`src/rtl/commit_trace_tx.sv`:
```
// commit_trace_tx
//   Captures retired instructions into a small commit FIFO and serializes
//   each entry onto a 32-bit valid/ready stream as a 4-word packet:
//   header, PC, instruction word, write data.
//
// Parameters
//   DEPTH   commit-FIFO entries (power of two, >= 2)
//   MARKER  constant placed in header bits [15:0]
//
// Ports
//   clk             single clock, rising edge
//   reset           synchronous, active-high
//   retire_valid    one instruction retired this cycle
//   retire_pc       PC of the retired instruction
//   retire_instr    retired instruction word
//   retire_wr_en    retired instruction writes the register file
//   retire_wr_reg   destination register index
//   retire_wr_data  value written
//   stall_req       FIFO full; core should hold retirement
//   tx_valid        tx_data holds a valid trace word
//   tx_ready        consumer accepts tx_data this cycle
//   tx_data         current trace word
//   overflow        sticky: at least one retirement was dropped
//   drop_cnt        saturating count of dropped retirements

module commit_trace_tx #(
   parameter int unsigned DEPTH  = 4,
   parameter logic [15:0] MARKER = 16'hA5A5
) (
   input  logic        clk,
   input  logic        reset,
   input  logic        retire_valid,
   input  logic [31:0] retire_pc,
   input  logic [31:0] retire_instr,
   input  logic        retire_wr_en,
   input  logic [4:0]  retire_wr_reg,
   input  logic [31:0] retire_wr_data,
   output logic        stall_req,
   output logic        tx_valid,
   input  logic        tx_ready,
   output logic [31:0] tx_data,
   output logic        overflow,
   output logic [15:0] drop_cnt
);

   localparam int unsigned PW = $clog2(DEPTH);
   localparam int unsigned CW = PW + 1;

   localparam logic [2:0] S_IDLE  = 3'd0;
   localparam logic [2:0] S_HDR   = 3'd1;
   localparam logic [2:0] S_PC    = 3'd2;
   localparam logic [2:0] S_INSTR = 3'd3;
   localparam logic [2:0] S_DATA  = 3'd4;

   typedef struct packed {
      logic [7:0]  seq;
      logic        wr_en;
      logic [4:0]  wr_reg;
      logic [31:0] pc;
      logic [31:0] instr;
      logic [31:0] data;
   } entry_t;

   entry_t        mem [DEPTH];
   entry_t        head;
   entry_t        new_entry;
   logic [PW-1:0] wr_ptr;
   logic [PW-1:0] rd_ptr;
   logic [CW-1:0] count;
   logic [CW-1:0] count_nxt;
   logic [2:0]    state;
   logic [7:0]    seq;
   logic          full;
   logic          push;
   logic          pop;
   logic          drop;

   assign full      = (count == CW'(DEPTH));
   assign stall_req = full;
   assign head      = mem[rd_ptr];

   // A pop on the DATA transfer frees a slot in the same cycle, so a
   // retirement arriving with the FIFO full is still accepted then.
   assign pop  = (state == S_DATA) && tx_ready;
   assign push = retire_valid && (!full || pop);
   assign drop = retire_valid && full && !pop;

   always_comb begin
      new_entry        = '0;
      new_entry.seq    = seq;
      new_entry.wr_en  = retire_wr_en;
      new_entry.wr_reg = retire_wr_reg;
      new_entry.pc     = retire_pc;
      new_entry.instr  = retire_instr;
      new_entry.data   = retire_wr_en ? retire_wr_data : 32'h0;
   end

   always_comb begin
      count_nxt = count;
      case ({push, pop})
         2'b10:   count_nxt = count + CW'(1);
         2'b01:   count_nxt = count - CW'(1);
         default: count_nxt = count;
      endcase
   end

   always_ff @(posedge clk) begin
      if (push) begin
         mem[wr_ptr] <= new_entry;
      end
   end

   always_ff @(posedge clk) begin
      if (reset) begin
         wr_ptr   <= '0;
         rd_ptr   <= '0;
         count    <= '0;
         seq      <= '0;
         overflow <= 1'b0;
         drop_cnt <= '0;
         state    <= S_IDLE;
      end else begin
         count <= count_nxt;
         if (push) begin
            wr_ptr <= wr_ptr + PW'(1);
         end
         if (pop) begin
            rd_ptr <= rd_ptr + PW'(1);
         end
         // Sequence numbers advance for dropped retirements too, so gaps
         // in the trace reveal where entries were lost.
         if (retire_valid) begin
            seq <= seq + 8'd1;
         end
         if (drop) begin
            overflow <= 1'b1;
            if (drop_cnt != '1) begin
               drop_cnt <= drop_cnt + 16'd1;
            end
         end
         case (state)
            S_IDLE:  if (count != '0) state <= S_HDR;
            S_HDR:   if (tx_ready) state <= S_PC;
            S_PC:    if (tx_ready) state <= S_INSTR;
            S_INSTR: if (tx_ready) state <= S_DATA;
            // Go straight to the next header when anything remains,
            // including an entry pushed on this same cycle.
            S_DATA:  if (tx_ready) state <= (count_nxt != '0) ? S_HDR : S_IDLE;
            default: state <= S_IDLE;
         endcase
      end
   end

   always_comb begin
      tx_valid = (state != S_IDLE);
      tx_data  = '0;
      case (state)
         S_HDR:   tx_data = {head.seq, head.wr_en, head.wr_reg, 2'b00, MARKER};
         S_PC:    tx_data = head.pc;
         S_INSTR: tx_data = head.instr;
         S_DATA:  tx_data = head.data;
         default: tx_data = '0;
      endcase
   end

endmodule

```
`config.mk`:
```
export PLATFORM = asap7
export DESIGN_NAME = commit_trace_tx
export DESIGN_NICKNAME = d
export VERILOG_FILES = /design/src/rtl/commit_trace_tx.sv
export SDC_FILE = /design/constraint.sdc
export NUM_CORES = 1
export LEC_CHECK = 0
export BUFFER_PORTS_ARGS = -buffer_cell BUFx3_ASAP7_75t_R
export CAP_MARGIN = 20
export CORE_UTILIZATION = 35
export CORNER = TC
export DETAILED_ROUTE_END_ITERATION = 6
export GPL_ROUTABILITY_DRIVEN = 0
export PLACE_DENSITY = 0.5
export SLEW_MARGIN = 25
export SYNTH_ARGS = -nofsm -noshare
export SYNTH_HDL_FRONTEND = slang
export SYNTH_SLANG_ARGS = --single-unit
```
`constraint.sdc`:
```
# times in ps, capacitances in fF
create_clock -name clk -period 625 [get_ports clk]
set_input_delay 187.5 -clock clk [delete_from_list [all_inputs] [get_ports clk]]
set_output_delay 187.5 -clock clk [all_outputs]
set_load 3 [all_outputs]
```
After elaboration in Yosys (flattened, before gate mapping)
Memories as Yosys holds them, arrays and structs flattened. A register that Yosys moved wholly into a read port is not among the register bits.
Cells that the tools add are included.
{"block": "op_classes", "add_sub_neg": 6, "eq_ne": 13, "muxes": 14, "reduce_logical": 13}
{"operator": "32-bit one-hot mux with 4 select lines", "n": 1}
{"operator": "32-bit two-way mux", "n": 1}
{"operator": "16-bit by 1-bit adder with 16-bit output, second input constant", "n": 1}
{"operator": "16-bit inequality test, second input constant", "n": 1}
{"operator": "3-bit two-way mux", "n": 5}
{"operator": "3-bit one-hot mux with 5 select lines", "n": 1}
{"operator": "2-bit inequality test, second input constant", "n": 5}
{"operator": "3-bit nonzero test", "n": 3}
{"operator": "8-bit by 1-bit adder with 8-bit output, second input constant", "n": 1}
{"operator": "3-bit by 2-bit equality test with 1-bit output, second input constant", "n": 2}
{"operator": "3-bit equality test, second input constant", "n": 2}
{"operator": "3-bit one-hot mux with 2 select lines", "n": 1}
{"operator": "5-bit AND reduction", "n": 1}
{"operator": "2-bit by 1-bit adder with 2-bit output, second input constant", "n": 2}
{"operator": "1-bit logical AND", "n": 4}
{"operator": "2-bit two-way mux", "n": 2}
{"operator": "3-bit by 1-bit adder with 3-bit output, second input constant", "n": 1}
{"operator": "3-bit by 1-bit equality test with 1-bit output, second input constant", "n": 1}
{"operator": "3-bit zero test", "n": 1}
{"operator": "1-bit two-way mux", "n": 3}
{"operator": "3-bit by 1-bit subtractor with 3-bit output, second input constant", "n": 1}
{"operator": "2-bit by 1-bit equality test with 1-bit output, second input constant", "n": 1}
{"operator": "2-bit equality test, second input constant", "n": 1}
{"operator": "1-bit zero test", "n": 2}
{"operator": "2 further kinds", "n": 2}
{"block": "word_totals", "reg_bits": 35, "ram_bits": 440, "input_bits": 106, "out_inout_bits": 51, "elab_cells": 54, "mem_count": 1}
{"memory": "mem", "depth": 4, "width": 110, "rd": 1, "rd_clocked_by_memory_dff": 1, "wr": 1, "line": "64", "source": "entry_t mem [DEPTH];"}

Logic depth before layout (Yosys ltp)
Gate-level depths: netlist of run 1.
{"block": "logic_depth", "ltp_word": 10, "ltp_mapped": 9, "depth_no_buf": 8}

Worst setup path after synthesis of run 1
Ideal clock, no wire load.
{"block": "synth_timing", "kind": "input port to flip-flop", "start": "input port retire_valid", "end": "register state[0]", "setup_ps": 5.7, "arrival_time_ps": 465.9, "required_time_ps": 619.3, "slack_ps": 153.5, "cell_stages": 9, "path_buffers": 1, "path_cell_list": "INVx1 > AND4x1 > BUFx2 > FAx1 > XOR2x2 > AND5x1 > AOI21x1 > OA211x2 > OA21x2"}
{"block": "synth_between", "elab_chain_cells": 7, "word_cells_on_any_way": 8, "cone_classes": "eq/ne (2); mux (4); reduce/logical (2)"}
{"item": "start, declared", "line": "32", "source": "input logic retire_valid,"}
{"item": "1-bit logical AND (*)", "line": "85", "source": "assign push = retire_valid && (!full || pop);"}
{"item": "2-bit by 1-bit equality test with 1-bit output or 2-bit equality test (tied branches)", "line": "100", "source": "case ({push, pop})"}
{"item": "3-bit one-hot mux with 2 select lines (*)", "line": "100"}
{"item": "3-bit nonzero test (*)", "line": "148", "source": "S_DATA: if (tx_ready) state <= (count_nxt != '0) ? S_HDR : S_IDLE;"}
{"item": "1-bit two-way mux (*)", "line": "148"}
{"item": "3-bit two-way mux (*)", "line": "148"}
{"item": "3-bit one-hot mux with 5 select lines (*)", "line": "141", "source": "case (state)"}
{"item": "end signal, assigned", "line": "148"}
{"item": "end, declared", "line": "71", "source": "logic [2:0] state;"}
Every way passes the cells marked *; elsewhere a longest branch is shown, timed or not. The select of a mux whose other input is x is not followed.
A chain may end at the register's enable or synchronous reset.

==> results.sh, run 1 <==
export IMPL_synthTopCellsByCount="477 x DFFHQNx1, 447 x AO21x1, 314 x INVx1, 225 x BUFx2, 213 x AND3x1"
export IMPL_die_h_um=32.8
export IMPL_fin_setup_tns_ps=0
export IMPL_synth_comb_area_leader="compound AO/OA/AOI/OAI gates"
export IMPL_final_net_count=2827
export IMPL_p_seq_share_pct=46.4
export IMPL_report_final_slew_viol_count=0
export IMPL_diodes=0
export IMPL_cts_tree="built"
export IMPL_synth_compound_area_share_pct=30.3
export IMPL_max_freq_mhz=1620
export IMPL_drc=0
export IMPL_yosys_area_share_adder_pct=0.0613
export IMPL_critPathRequiredTime_ps=438
export IMPL_path_buf_inv=3
export IMPL_critical_path_class="reg -> out"
export IMPL_status="finished clean"
export IMPL_avgSynthCellArea_um2=0.123
export IMPL_finalWirelength_um=9830
export IMPL_cp_top_family="compound AO/OA/AOI/OAI gates"
export IMPL_clock_skew_ps=12.9
export IMPL_tightest_slew_ps=248
export IMPL_cts_root_buf="BUFx8"
export IMPL_slowest_stage="DFFHQNx3"
export IMPL_final_area_um2=363
export IMPL_yosysMostFrequentCell="DFFHQNx1"
export IMPL_clockBufferDepth=3
export IMPL_htree_levels=1
export IMPL_io_pins=157
export IMPL_cp_max_fo=47
export IMPL_comb_power_share_pct=33.2
export IMPL_relSlewSlack_pct=22.4
export IMPL_seqCellArea_um2=139
export IMPL_cpPeakStageDelay_ps=85
export IMPL_period_share_pct=99.0
export IMPL_n_fill_cell=4572
export IMPL_synthArstFlopShare_pct=0
export IMPL_cts_hold_buf=0
export IMPL_path_cells="BUFx16f, BUFx12f, OA211x2, AO21x1, AO32x1, AO221x1, BUFx3"
export IMPL_port_buffers=156
export IMPL_synth_seq_cells=477
export IMPL_internal_power_mw=2.55
export IMPL_dpl_instance_area_um2=342
export IMPL_first_pass_iters=4
export IMPL_synth_warnings=1
export IMPL_wire_per_inst_um=3.25
export IMPL_die_x_um=32.8
export IMPL_area_delta_synth_final_pct=8.91
export IMPL_syn_area_um2=333
export IMPL_dr_wl_m3_um=4670
export IMPL_yosysUniqueCellTypes=35
export IMPL_clkPwrFrac_pct=20.4
export IMPL_synthXorXnorAreaFrac_pct=0.289
export IMPL_hold_viol_final=0
export IMPL_grt_pass1_vias=21400
export IMPL_via_count=25200
export IMPL_clk_pin_slew_worst_paths_ps=17
export IMPL_dpl_worst_slack_ps=93.3
export IMPL_via_per_inst=8.33
export IMPL_core_um2=939
export IMPL_drive_gt1_share_pct=24.8
export IMPL_grt_overflow=0
export IMPL_die_area_um2=1080
export IMPL_syn_nets=2809
export IMPL_yosys_area_top_type="DFFHQNx1"
export IMPL_drt_m2_wl_um=4050
export IMPL_utilization_pct=38.6
export IMPL_finalWorstPathRequiredPeriod_ps=619
export IMPL_p_sw_mw=1.15
export IMPL_yosysSeqAreaShare_pct=41.8
export IMPL_dr_wl_m4_um=909
export IMPL_syn_inst=2702
export IMPL_startpoint_type="flop"
export IMPL_multiInputGateArea_um2=162
export IMPL_grt_max_degree=137
export IMPL_synthFlopType="DFFHQNx1"
export IMPL_start_util_pct=35.4
export IMPL_postRouteAntennaNets=0
export IMPL_finalSetupViolations=0
export IMPL_p_per_area_nw_per_um2=10200
export IMPL_drtIter0Drc=597
export IMPL_yosysTopAreaCellShare_pct=41.8
export IMPL_swShare_pct=31.0
export IMPL_grt_pass1_wl_um=13600
export IMPL_finalWorstSetupSlack_ps=6.15
export IMPL_crit_path_end_kind="primary output"
export IMPL_std_cell_rows=113
export IMPL_grtUsageTotal_pct=10.2
export IMPL_min_path_type="reg -> reg"
export IMPL_dp_hpwl_um=5900
export IMPL_synthTopCellsByArea="DFFHQNx1 42%, AO21x1 12%, AOI21x1 6.3%"
export IMPL_cts_buffers=29
export IMPL_clk_latency_ps=104
export IMPL_p_leak_nw=335
export IMPL_rsz0062_at_grt="true"
export IMPL_cts_num_sinks=477
export IMPL_cap_violations=0
export IMPL_irDropWorstVdd_mv=3.08
export IMPL_crit_arrival_ps=431
export IMPL_synthSimpleGateAreaFrac_pct=17.9
[registers in the layout, indices dropped and copies added, names as in the netlist, named ones only]
| signal | flops |
|---|---|
| overflow | 1 |
| mem | 440 |
| drop_cnt | 16 |
| wr_ptr | 2 |
| seq | 8 |
| rd_ptr | 2 |
| count | 3 |
| state | 3 |
[routing by layer]
metal	track usage [%]	share of wire [%]	vias to the layer above
M3	20.5	47	1516
M4	2.59	9.2	146
M1	-	-	9234
M2	25.1	41	14300
M5	1.50	2.0	0
M6	0	0	0
M7	0	0	-
[power groups by stage]
stage	Combinational [mW]	Clock [mW]	Sequential (mW)
2_1_floorplan	0.984	0	1.73
3_3_place_gp	1.19	0	1.75
3_5_place_dp	1.20	0	1.75
4_1_cts	1.21	0.760	1.72
5_1_grt	1.29	0.787	1.74
6_report	1.23	0.754	1.72
[kinds of logic after synthesis]
family          Yosys count
compound gates          986
xor+xnor                  6
fa+ha+maj                 1
buf+inv                 562
flops                   477
simple gates            670
[cell usage in the layout, fill, tap and decap left out, types with 4 or more instances in the layout]
cell / instances
DFFHQNx1: 473
AO21x1: 447
INVx1: 309
AND3x1: 213
BUFx3: 182
AOI21x1: 181
NAND2x1: 178
OA211x2: 176
OA21x2: 136
OR3x1: 134
NOR2x1: 57
AND2x2: 47
BUFx16f: 32
AO32x1: 21
BUFx6f: 21
OR4x1: 15
AO221x1: 11
OR2x2: 10
BUFx8: 10
OAI21x1: 9
BUFx10: 9
BUFx4f: 8
BUFx24: 8
INVx3: 6
INVx2: 6
BUFx12f: 5
AND4x1: 4
[timing repair]
| action | 4_1_cts | 5_1_grt |
|---|---|---|
| pin swaps | 0 | 20 |
| gates cloned | 0 | 12 |
| setup buffers | 0 | 15 |
| hold endpoints to repair | 0 | 0 |
| setup endpoints to repair | 29 | 25 |
| resized for setup | 22 | 30 |
[path summary, 6_finish.rpt]
path	slack, ps	depth (start not counted)	end	start
setup / recovery	6	7	tx_data[21]	flop
hold / removal	52	1	mem[2][104]	mem[2][104]
hold reg to reg	52	1	mem[2][104]	mem[2][104]
setup reg to reg	217	7	mem[0][89]	state[0]
[area by class of cell]
type                       count  area share, %
clock buffer                  47           3.37
clock inverter                 6          0.161
tap                          283           2.28
inverter                     317           3.88
sequential                   477           38.4
multi-input combinational   1663           44.6
timing repair buffer         232           7.36
[through the flow]
step / total power, mW / std cells / hold slack, ps
final: 3.70 / 3025 / 52.4
after global routing: 3.81 / 3025 / 54.3
after CTS: 3.69 / 2994 / 52.8
after detailed placement: 2.95 / 2941 / 52.8
after global placement: 2.94 / 2941 / 52.2
after floorplan: 2.72 / 2702 / 50.9
(Power assumes the default switching activity.)
==> run 2, diff against run 1 <==
Settings changed: CORE_ASPECT_RATIO set to 0.75.
==> run 2 against run 1 <==
  * The flow now finishes with violations (setup timing)
  * Total power decreased by 3.2%
  * Clock power decreased by 9.8%
  * Hold slack about the same
  * Register-to-register slack got worse by 3 ps
  * Critical path type unchanged
  * Critical endpoint is now tx_data[20]
  * Largest power group unchanged
==> results.sh, run 2 (synthesized netlist as in run 1, its figures left out) <==
export IMPL_status="complete, but fails checks"
export IMPL_violations="setup timing"
export IMPL_crit_arrival_ps=438
export IMPL_r2r_setup_slack_ps=214
export IMPL_die_area_um2=1080
export IMPL_tightest_slew_ps=235
export IMPL_final_net_count=2807
export IMPL_path_depth=7
export IMPL_relSlewSlack_pct=26.7
export IMPL_first_pass_iters=4
export IMPL_largestRegisters="mem x440, drop_cnt x16, seq x8"
export IMPL_die_x_um=37.6
export IMPL_clk_pin_slew_worst_paths_ps=20
export IMPL_clk_latency_ps=100
export IMPL_clockBufferDepth=3
export IMPL_fin_cells=2966
export IMPL_worstHoldStart="mem[2][107]"
export IMPL_htree_levels=1
export IMPL_finalHoldWorstSlack_ps=52.4
export IMPL_cap_violations=0
export IMPL_port_buffers=156
export IMPL_min_path_type="reg -> reg"
export IMPL_finalWorstSetupSlack_ps=-0.621
export IMPL_critical_path_class="reg -> out"
export IMPL_mostFrequentLayoutCell="DFFHQNx1"
export IMPL_largest_reg_flops=440
export IMPL_clock_skew_ps=10.3
export IMPL_std_cell_rows=98
export IMPL_layout_common_cells="473 x DFFHQNx1, 447 x AO21x1, 312 x INVx1"
export IMPL_grtUsageTotal_pct=9.66
export IMPL_io_pins=157
export IMPL_dr_wl_m4_um=675
export IMPL_grt_pass1_vias=21500
export IMPL_area_delta_synth_final_pct=6.62
export IMPL_drtIter0Drc=662
export IMPL_finalWirelength_um=9100
export IMPL_cpPeakStageDelay_ps=85
export IMPL_grt_pass1_wl_um=13100
export IMPL_report_final_slew_viol_count=0
export IMPL_grt_overflow=0
export IMPL_dr_wl_m3_um=4230
export IMPL_diodes=0
export IMPL_drive_gt1_share_pct=24.1
export IMPL_path_buf_inv=3
export IMPL_cts_hold_buf=0
export IMPL_irDropWorstVdd_mv=2.85
export IMPL_slowest_stage="DFFHQNx3"
export IMPL_regMostFlops="mem"
export IMPL_period_share_pct=100
export IMPL_drc=0
export IMPL_cts_tree="built"
export IMPL_via_count=24700
export IMPL_die_h_um=28.7
export IMPL_wire_per_inst_um=3.07
export IMPL_utilization_pct=37.7
export IMPL_cts_root_buf="BUFx8"
export IMPL_startpoint_type="flop"
export IMPL_cts_num_sinks=477
export IMPL_cp_max_fo=74
export IMPL_finalSetupViolations=2
export IMPL_rsz0062_at_grt="true"
export IMPL_hold_viol_final=0
export IMPL_cp_top_family="compound AO/OA/AOI/OAI gates"
export IMPL_via_per_inst=8.32
export IMPL_start_util_pct=35.4
export IMPL_grt_max_degree=116
export IMPL_hold_depth=1
export IMPL_drt_m2_wl_um=3970
export IMPL_crit_path_end_kind="primary output"
export IMPL_postRouteAntennaNets=0
export IMPL_critPathRequiredTime_ps=438
export IMPL_regToRegStartpoint="wr_ptr[1]"
export IMPL_reg2reg_depth=4
export IMPL_place_inst=2909
export IMPL_core_um2=940
export IMPL_max_freq_mhz=1600
export IMPL_dp_hpwl_um=5450
export IMPL_cts_buffers=27
export IMPL_p_per_area_nw_per_um2=10100
export IMPL_path_cells="BUFx6f, BUFx16f, OA211x2, AO21x1, AO32x1, AO221x1, BUFx3"
export IMPL_finalWorstPathRequiredPeriod_ps=626
export IMPL_p_leak_nw=318
export IMPL_dpl_worst_slack_ps=98.7
## run 2: cell types whose count changed in the layout (fill, tap and decap cells not counted), sizes merged
cell and change:
BUF -24, CKINVDC +1, INV +1
## run 2: layout make-up
| cell class | count | area (um2) |
|---|---|---|
| fill | 4481 | 585 |
| sequential | 477 | 139 |
| clock buffer | 41 | 10.3 |
| clock inverter | 8 | 0.889 |
| timing repair buffer | 214 | 21.9 |
| tap | 246 | 7.17 |
| multi-input combinational | 1663 | 161 |
| inverter | 317 | 14.0 |
## run 2: layer usage
layer | GRT usage (%) | vias up | share of wire (%)
M1 | - | 9192 | -
M2 | 24.9 | 14000 | 44
M4 | 1.90 | 145 | 7.4
M6 | 0 | 0 | 0
M3 | 18.8 | 1304 | 46
M7 | 0 | - | 0
M5 | 1.45 | 0 | 2.4
## run 2: final timing paths
| kind | end |
|---|---|
| hold reg to reg | mem[2][107] |
| hold / removal | mem[2][107] |
| setup reg to reg | mem[2][65] |
| setup / recovery | tx_data[20] |
## run 2: per-stage QoR
step | total power, mW | setup TNS [ps] | cell area [um2]
2_1_floorplan | 2.72 | 0 | 333
3_3_place_gp | 2.92 | 0 | 341
3_5_place_dp | 2.93 | 0 | 341
4_1_cts | 3.59 | 0 | 353
5_1_grt | 3.69 | -0.917 | 355
6_report | 3.58 | -0.655 | 355
## run 2: report_power, final
part / total [mW] / leakage, nW / internal (mW) / switching (mW)
Clock: 0.680 / 16.6 / 0.347 / 0.333
Sequential: 1.72 / 109 / 1.52 / 0.193
Combinational: 1.19 / 192 / 0.601 / 0.587
Total: 3.58 / 318 / 2.47 / 1.11
## run 2: what timing repair did
item,CTS,global route
setup endpoints to repair,11,17
setup buffers,0,2
pin swaps,0,12
resized for setup,5,9
cloned,0,2
